===== src/rtl/gpr_scoreboard_pkg.sv =====
// rtl/gpr_scoreboard_pkg.sv - GPR destination/source selector encodings and index helper
// Holds package_gpr_destination_selector (destination selector enum) and
// package_gpr_source_selector (source selector enum, register count, gpr_index()).
// Both encodings share codes 0..11 for GPR0..GPR7, RA, RAP, RB, RBP.

package package_gpr_destination_selector;

    typedef enum logic [3:0] {
        DST_GPR0 = 4'd0,
        DST_GPR1 = 4'd1,
        DST_GPR2 = 4'd2,
        DST_GPR3 = 4'd3,
        DST_GPR4 = 4'd4,
        DST_GPR5 = 4'd5,
        DST_GPR6 = 4'd6,
        DST_GPR7 = 4'd7,
        DST_RA   = 4'd8,
        DST_RAP  = 4'd9,
        DST_RB   = 4'd10,
        DST_RBP  = 4'd11,
        DST_NONE = 4'd15
    } GPR_DESTINATION_SELECTOR;

endpackage

package package_gpr_source_selector;

    localparam int GPR_COUNT = 12;

    typedef enum logic [3:0] {
        SRC_GPR0      = 4'd0,
        SRC_GPR1      = 4'd1,
        SRC_GPR2      = 4'd2,
        SRC_GPR3      = 4'd3,
        SRC_GPR4      = 4'd4,
        SRC_GPR5      = 4'd5,
        SRC_GPR6      = 4'd6,
        SRC_GPR7      = 4'd7,
        SRC_RA        = 4'd8,
        SRC_RAP       = 4'd9,
        SRC_RB        = 4'd10,
        SRC_RBP       = 4'd11,
        SRC_IMMEDIATE = 4'd14,
        SRC_NONE      = 4'd15
    } GPR_SOURCE_SELECTOR;

    typedef struct packed {
        logic       tracked;
        logic [3:0] index;
    } gpr_index_t;

    // Untracked codes report index 0 so callers can index per-register
    // vectors without going out of range; the tracked flag masks the result.
    function automatic gpr_index_t gpr_index(input logic [3:0] selector);
        gpr_index_t result;
        result.tracked = (selector < 4'd12);
        result.index   = result.tracked ? selector : 4'd0;
        return result;
    endfunction

endpackage


===== src/rtl/gpr_scoreboard_if.sv =====
// rtl/gpr_scoreboard_if.sv - issue and write-back signal bundle for gpr_scoreboard
// master: decode/pipeline side (drives issue_* and writeback_*, receives issue_ready)
// slave : scoreboard side

interface gpr_scoreboard_if;
    import package_gpr_source_selector::*;
    import package_gpr_destination_selector::*;

    logic                    issue_valid;
    logic                    issue_ready;
    GPR_DESTINATION_SELECTOR issue_destination;
    GPR_SOURCE_SELECTOR      issue_source_a;
    GPR_SOURCE_SELECTOR      issue_source_b;
    logic                    writeback_valid;
    GPR_DESTINATION_SELECTOR writeback_destination;

    modport master (
        output issue_valid,
        input  issue_ready,
        output issue_destination,
        output issue_source_a,
        output issue_source_b,
        output writeback_valid,
        output writeback_destination
    );

    modport slave (
        input  issue_valid,
        output issue_ready,
        input  issue_destination,
        input  issue_source_a,
        input  issue_source_b,
        input  writeback_valid,
        input  writeback_destination
    );

endinterface


===== src/rtl/gpr_scoreboard_pending_counter.sv =====
// rtl/gpr_scoreboard_pending_counter.sv - per-register saturating up/down pending-write counter
// Module gpr_pending_counter.
// Ports: clock, reset_n (async, active-low), clear (sync), inc, dec,
//        count (registered value), underflow (dec seen while count is zero).

module gpr_pending_counter #(
    parameter int MAX_INFLIGHT = 3,
    parameter int CW           = $clog2(MAX_INFLIGHT + 1)
) (
    input  logic          clock,
    input  logic          reset_n,
    input  logic          clear,
    input  logic          inc,
    input  logic          dec,
    output logic [CW-1:0] count,
    output logic          underflow
);

    localparam logic [CW-1:0] MAX_C = CW'(MAX_INFLIGHT);

    logic [CW-1:0] count_q;
    logic [CW-1:0] count_d;

    // Simultaneous inc and dec cancel; the saturation and zero guards only
    // protect the counter, the scoreboard never requests an illegal step.
    always_comb begin
        count_d = count_q;
        if (clear) begin
            count_d = '0;
        end else if (inc && !dec) begin
            if (count_q != MAX_C) begin
                count_d = count_q + 1'b1;
            end
        end else if (dec && !inc) begin
            if (count_q != '0) begin
                count_d = count_q - 1'b1;
            end
        end
    end

    always_ff @(posedge clock or negedge reset_n) begin
        if (!reset_n) begin
            count_q <= '0;
        end else begin
            count_q <= count_d;
        end
    end

    assign count     = count_q;
    assign underflow = dec & ~clear & (count_q == '0);

endmodule


===== src/rtl/gpr_scoreboard.sv =====
// rtl/gpr_scoreboard.sv - issue-side hazard tracker for the GPR set
// Ports: clock, reset_n (async, active-low), sb (gpr_scoreboard_if.slave:
//        issue handshake + write-back), flush (sync clear of pending state),
//        busy[11:0] (per-register pending flag), underflow_error (sticky).
// Optional: GPR_SCOREBOARD_BYPASS_EN lets a same-cycle write-back relieve
//           the hazard it resolves.

module gpr_scoreboard
    import package_gpr_source_selector::*;
    import package_gpr_destination_selector::*;
#(
    parameter int MAX_INFLIGHT = 3
) (
    input  logic                   clock,
    input  logic                   reset_n,
    gpr_scoreboard_if.slave        sb,
    input  logic                   flush,
    output logic [GPR_COUNT-1:0]   busy,
    output logic                   underflow_error
);

    localparam int            CW    = $clog2(MAX_INFLIGHT + 1);
    localparam logic [CW-1:0] MAX_C = CW'(MAX_INFLIGHT);

    gpr_index_t src_a;
    gpr_index_t src_b;
    gpr_index_t dst;
    gpr_index_t wbk;

    logic [CW-1:0]        count [GPR_COUNT];
    logic [GPR_COUNT-1:0] nonzero_vec;
    logic [GPR_COUNT-1:0] sat_vec;
    logic [GPR_COUNT-1:0] inc_vec;
    logic [GPR_COUNT-1:0] dec_vec;
    logic [GPR_COUNT-1:0] uf_vec;
    logic                 relieve_a;
    logic                 relieve_b;
    logic                 relieve_d;
    logic                 hazard;
    logic                 accept;
    logic                 underflow_error_q;
    logic                 underflow_error_d;

    assign src_a = gpr_index(sb.issue_source_a);
    assign src_b = gpr_index(sb.issue_source_b);
    assign dst   = gpr_index(sb.issue_destination);
    assign wbk   = gpr_index(sb.writeback_destination);

    always_comb begin
        nonzero_vec = '0;
        sat_vec     = '0;
        for (int r = 0; r < GPR_COUNT; r++) begin
            nonzero_vec[r] = (count[r] != '0);
            sat_vec[r]     = (count[r] == MAX_C);
        end
    end

`ifdef GPR_SCOREBOARD_BYPASS_EN
    logic [GPR_COUNT-1:0] one_vec;
    logic                 wb_hit;

    always_comb begin
        one_vec = '0;
        for (int r = 0; r < GPR_COUNT; r++) begin
            one_vec[r] = (count[r] == CW'(1));
        end
    end

    // A source hazard only disappears if this write-back is the last one
    // outstanding; saturation on D is relieved by any write-back to D since
    // the accept and retire then cancel in the counter.
    assign wb_hit    = sb.writeback_valid & wbk.tracked;
    assign relieve_a = wb_hit & (wbk.index == src_a.index) & one_vec[src_a.index];
    assign relieve_b = wb_hit & (wbk.index == src_b.index) & one_vec[src_b.index];
    assign relieve_d = wb_hit & (wbk.index == dst.index);
`else
    assign relieve_a = 1'b0;
    assign relieve_b = 1'b0;
    assign relieve_d = 1'b0;
`endif

    assign hazard = (src_a.tracked & nonzero_vec[src_a.index] & ~relieve_a)
                  | (src_b.tracked & nonzero_vec[src_b.index] & ~relieve_b)
                  | (dst.tracked   & sat_vec[dst.index]       & ~relieve_d);

    assign sb.issue_ready = sb.issue_valid & ~hazard & ~flush;
    assign accept         = sb.issue_valid & sb.issue_ready;

    // Write-backs arriving during flush are dropped entirely, so they can
    // neither decrement nor raise underflow.
    always_comb begin
        inc_vec = '0;
        dec_vec = '0;
        for (int r = 0; r < GPR_COUNT; r++) begin
            inc_vec[r] = accept & dst.tracked & (dst.index == 4'(r));
            dec_vec[r] = sb.writeback_valid & ~flush & wbk.tracked & (wbk.index == 4'(r));
        end
    end

    for (genvar r = 0; r < GPR_COUNT; r++) begin : g_counter
        gpr_pending_counter #(
            .MAX_INFLIGHT (MAX_INFLIGHT),
            .CW           (CW)
        ) u_counter (
            .clock     (clock),
            .reset_n   (reset_n),
            .clear     (flush),
            .inc       (inc_vec[r]),
            .dec       (dec_vec[r]),
            .count     (count[r]),
            .underflow (uf_vec[r])
        );
    end

    assign underflow_error_d = underflow_error_q | (|uf_vec);

    always_ff @(posedge clock or negedge reset_n) begin
        if (!reset_n) begin
            underflow_error_q <= 1'b0;
        end else begin
            underflow_error_q <= underflow_error_d;
        end
    end

    assign busy            = nonzero_vec;
    assign underflow_error = underflow_error_q;

endmodule


===== src/flat_wrapper.sv =====
// flat-port wrapper written by rule: the top's interface ports become plain ports
module gpr_scoreboard_flat import package_gpr_source_selector::*; import package_gpr_destination_selector::*;
#(
    parameter int MAX_INFLIGHT = 3
)
  (clock, reset_n, flush, busy, underflow_error, sb_issue_valid, sb_issue_ready, sb_issue_destination, sb_issue_source_a, sb_issue_source_b, sb_writeback_valid, sb_writeback_destination);
  gpr_scoreboard_if sb_i ();
  input  logic clock;
  input  logic reset_n;
  input  logic flush;
  output logic [GPR_COUNT-1:0] busy;
  output logic underflow_error;
  input wire logic [$bits(sb_i.issue_valid)-1:0] sb_issue_valid;
  output wire logic [$bits(sb_i.issue_ready)-1:0] sb_issue_ready;
  input wire logic [$bits(sb_i.issue_destination)-1:0] sb_issue_destination;
  input wire logic [$bits(sb_i.issue_source_a)-1:0] sb_issue_source_a;
  input wire logic [$bits(sb_i.issue_source_b)-1:0] sb_issue_source_b;
  input wire logic [$bits(sb_i.writeback_valid)-1:0] sb_writeback_valid;
  input wire logic [$bits(sb_i.writeback_destination)-1:0] sb_writeback_destination;
  assign sb_i.issue_valid = sb_issue_valid;
  assign sb_issue_ready = sb_i.issue_ready;
  assign sb_i.issue_destination = sb_issue_destination;
  assign sb_i.issue_source_a = sb_issue_source_a;
  assign sb_i.issue_source_b = sb_issue_source_b;
  assign sb_i.writeback_valid = sb_writeback_valid;
  assign sb_i.writeback_destination = sb_writeback_destination;
  gpr_scoreboard #(.MAX_INFLIGHT(MAX_INFLIGHT)) u_core (.clock(clock), .reset_n(reset_n), .sb(sb_i), .flush(flush), .busy(busy), .underflow_error(underflow_error));
endmodule

===== config.mk =====
export PLATFORM = asap7
export DESIGN_NAME = gpr_scoreboard_flat
export DESIGN_NICKNAME = d
export VERILOG_FILES = /design/src/rtl/gpr_scoreboard_pkg.sv /design/src/rtl/gpr_scoreboard_if.sv /design/src/rtl/gpr_scoreboard_pending_counter.sv /design/src/rtl/gpr_scoreboard.sv /design/src/flat_wrapper.sv
export SDC_FILE = /design/constraint.sdc
export NUM_CORES = 1
export LEC_CHECK = 0
export BUFFER_PORTS_ARGS = -buffer_cell BUFx2_ASAP7_75t_R
export CORE_MARGIN = 1
export CORE_UTILIZATION = 45
export CORNER = BC
export CTS_BUF_LIST = BUFx2_ASAP7_75t_R BUFx4_ASAP7_75t_R BUFx8_ASAP7_75t_R
export DETAILED_ROUTE_END_ITERATION = 8
export PLACE_DENSITY = 0.63
export SYNTH_ARGS = -nofsm -noshare
export SYNTH_HDL_FRONTEND = slang
export SYNTH_SLANG_ARGS = --single-unit

===== constraint.sdc =====
# times in ps, capacitances in fF
create_clock -name clock -period 368 [get_ports clock]
set_clock_uncertainty 15 [all_clocks]
set_input_delay 18.4 -clock clock [delete_from_list [all_inputs] [get_ports clock]]
set_output_delay 18.4 -clock clock [all_outputs]
set_load 2 [all_outputs]

==> results <==
- The count of TritonRoute iterations in the first routing pass is 3.
- The final instance count without filler cells is 428.
- The floorplan step defined a die boundary enclosing ~130 um2.
- Setup repair after global routing left no endpoint under its margin.
- The path category of the worst min-delay check is primary input to async pin.
- For this design the static power due to leakage is 22.4 nW.
- For this run the aggregate overflow at the end of global routing stands at 0.
- The reg-to-reg startpoint is u_core.g_counter[1].u_counter.count[0]$_DFFE_PN0P_.
- The initial core utilization is 0.468.
- After clock tree synthesis, the flow added hold-fix buffers numbering 6.
- The die is 11.2 um tall.
- The share of synthesized area in the top cell type comes to 0.248.
- The worst setup path category is flop to output pin.
- The number of global-route vias before repair was between 2,000 and 3,000.
- The number of antenna diodes in the final layout is 0.
- The M3 wire length is approximately 440 um.
- Routability-driven placement finished with a final weighted congestion of approximately 0.58.
- The total via count after detailed routing is around 3,200.
- Headroom to the max-slew limit came out at 0.740.
- In this run the count of I/O pins placed on the die edge is 35.
- The number of buffers between clock root and the deepest sink is 2.
- The root buffer selected by CTS is BUFx2.
- The post-cts resize count is 0.
- The total negative slack is 0 ps.
- In this run the horizontal extent of the chip is 11.2 um.
- The layout has 479 filler cells.
- The worst-case reg-to-reg path depth is 8.
- The count of pins over their slew limit was 0.
- The data required time of the worst path is around 330 ps.
- The time the final worst path needs with I/O delays and setup is a little over 300 ps.
- Of the cells placed in the final design, the portion with a size suffix greater than 1 is 0.296.
- Of the available clock period, the critical path in the final layout requires 0.846.
- By area the synthesized netlist is led by DFFASRHQNx1 (25%), OAI21x1 (6.7%), NAND2x1 (5.7%), OA21x2 (4.3%), AND3x1 (3.9%).
- The core region area is 81.8 um2.
- The fmax is 3.21 GHz.
- The final layout contains routed wiring with a total length of between 800 and 900 um.
- Buffers added to address setup during post-CTS repair amount to 0.
- STA classifies the critical path endpoint as an output pin.
- The cell count after placement is 418.
- The cell taking the most area after synthesis is DFFASRHQNx1.
- The HPWL after detailed placement is 693 um.
- The share of flip-flops with an asynchronous set or reset is 1.00.
- The vias per cell is 7.42.
- The transition at the pin with the smallest max-transition slack is 83.3 ps.
- The tree built by TritonCTS fans out to 25 sinks.
- The quantity of I/O buffers inserted on ports is 34.
- The detailed-route wire length per cell is 2.10 um.
- The gate count after technology mapping is 316.
- In the synthesized netlist the dominant register cell turns out to be DFFASRHQNx1.
- The number of storage elements in the synthesis netlist is 25.
- The total number of placement rows is 33.
- Power spread over the standard cell area amounts to approximately 3900 nW/um2.
- In the detailed route, the total length drawn on M4 is 96 um.
- The residual antenna-violating net count after detailed routing is 0.
- Data arrives at the worst endpoint at 278 ps.
- After the last flow step, the layout net total stands at 384.
- The total global-route track usage is 0.0885.
- For flop-to-flop paths, the worst setup slack is between 60 and 70 ps.
- The wire length of the first global-routing pass is 1.41 mm.
- Entering global routing, the biggest net connects 26 pins.
- The DRC violation count after routing is 0.
- CTS built an H-tree with a depth of 1.
- The mean cell area of the mapped netlist is approximately 0.12 um2.
- Clock-pin slew was measured on the worst setup and hold paths at 38 ps.
- The core utilization of the finished layout is 0.519.
- The flow ran to the end, and the final reports show no timing, DRC or antenna violations.
- Compared with the post-synthesis result, the final layout area differs by 10.9%.
- Buffers inserted during clock tree synthesis total 3.
- The netlist uses 38 different library cells.
- In this run the top signal layer used is M5.
- The final setup violation count is 0.
- TritonCTS built the clock tree.
- In the final routing, the length of wire on M2 measures 342 um.
- The number of max-cap violations is 0.
- Of all nets on the critical path, the largest fanout is 11.
- The clock reaches the later pin of the worst-skew pair after 40 ps.
- The mapped netlist covers 38.3 um2.
- The sequential cell area fraction in the yosys report is 0.248.
- STA classifies the critical path startpoint as a flop.
- The iteration-0 DRC count of the detailed router is 95.
- The total number of yosys warnings is 1.
- IR analysis of the VDD net gives a maximum drop of 1.42 mV.
- The capture point of the worst reg-to-reg path is u_core.g_counter[4].u_counter.count[1]$_DFFE_PN0P_.
- The final hold violation count is 0.
-- final cells by class --
cell class | count | area (um2) | share of cell area
Multi-Input combinational cell | 231 | 25.0 | 0.589
Clock inverter | 1 | 0.0583 | 0.00137
Clock buffer | 3 | 0.219 | 0.00515
Inverter | 35 | 1.56 | 0.0368
Timing Repair Buffer | 42 | 3.09 | 0.0729
Sequential cell | 25 | 9.48 | 0.223
Tap cell | 66 | 1.92 | 0.0454
Tie cell | 25 | 1.09 | 0.0258
-- layout by cell type, fill, tap and decap left out, types with 12 or more instances in the layout --
master	n
OA21x2	16
TIEHIx1	25
OAI21x1	22
INVx1	33
AND4x1	14
AOI21x1	12
AND2x2	14
OR3x1	17
DFFASRHQNx1	25
BUFx2	43
NAND2x1	25
AND3x1	17
-- worst max-delay path, cell delays in order, from the launching register on --
cell	delay [ps]
DFFASRHQNx1	68
NAND2x1	23
AND4x1	25
AO21x1	12
AO221x1	26
OR3x1	42
NOR2x1	18
BUFx2	19
-- metal layers --
metal / vias up / track usage
M7: - / 0
M6: 0 / 0
M5: 0 / 0.0194
M4: 19 / 0.0174
M3: 184 / 0.176
M2: 1752 / 0.216
M1: 1220 / -
-- through the flow --
stage	total power, mW	hold WS (ps)	area, um2	worst slack [ps]
after floorplan	0.106	-13.5	39.3	97.5
after global placement	0.118	19.2	41.7	70.7
after detailed placement	0.118	20.0	41.7	67.7
after CTS	0.165	6.32	42.4	58.5
after global routing	0.171	5.88	42.4	48.6
final	0.164	2.13	42.4	56.7
-- logic make-up after synthesis --
kind of cell | share of synthesized area
AOI/OAI and AO/OA | 0.318
buffers and inverters | 0.0976
DFF | 0.248
other | 0.00114
and+or+nand+nor | 0.336
-- how the worst max path moves through the flow --
stage | from | end | slack, ps
floorplan | u_core.g_counter[2].u_counter.count[0]$_DFFE_PN0P_ | u_core.g_counter[8].u_counter.count[0]$_DFFE_PN0P_ | 97
global placement | sb_issue_source_b[2] | u_core.g_counter[11].u_counter.count[0]$_DFFE_PN0P_ | 71
detailed placement | sb_issue_source_b[2] | u_core.g_counter[11].u_counter.count[0]$_DFFE_PN0P_ | 68
CTS | u_core.g_counter[9].u_counter.count[0]$_DFFE_PN0P_ | sb_issue_ready | 58
global route | u_core.g_counter[9].u_counter.count[0]$_DFFE_PN0P_ | sb_issue_ready | 49
finish | u_core.g_counter[9].u_counter.count[0]$_DFFE_PN0P_ | sb_issue_ready | 57
-- power by group --
group / internal, mW / switching, mW
logic: 0.0226 / 0.0373
clock network: 0.0122 / 0.0340
registers: 0.0569 / 0.00104
-- cell usage after synthesis, types with 3 or more instances --
cell / count
AOI221x1: 7
NOR2x1: 11
INVx1: 33
BUFx3: 6
OR3x2: 3
AO21x1: 8
OA211x2: 8
OR2x2: 8
BUFx2: 13
AO221x1: 3
AND2x2: 14
AO32x1: 8
OAI21x1: 22
AOI21x1: 12
AO22x1: 3
BUFx6f: 4
AND3x1: 17
OR4x1: 7
OR5x1: 6
OA21x2: 16
AND4x1: 14
OAI22x1: 3
NAND2x1: 25
NOR3x1: 5
OR3x1: 17
DFFASRHQNx1: 25
-- sequential cells by signal, indices dropped and copies added, names as in the netlist --
register                          flops
u_core.g_counter.u_counter.count     24
u_core.underflow_error                1
(Power assumes the default switching activity.)
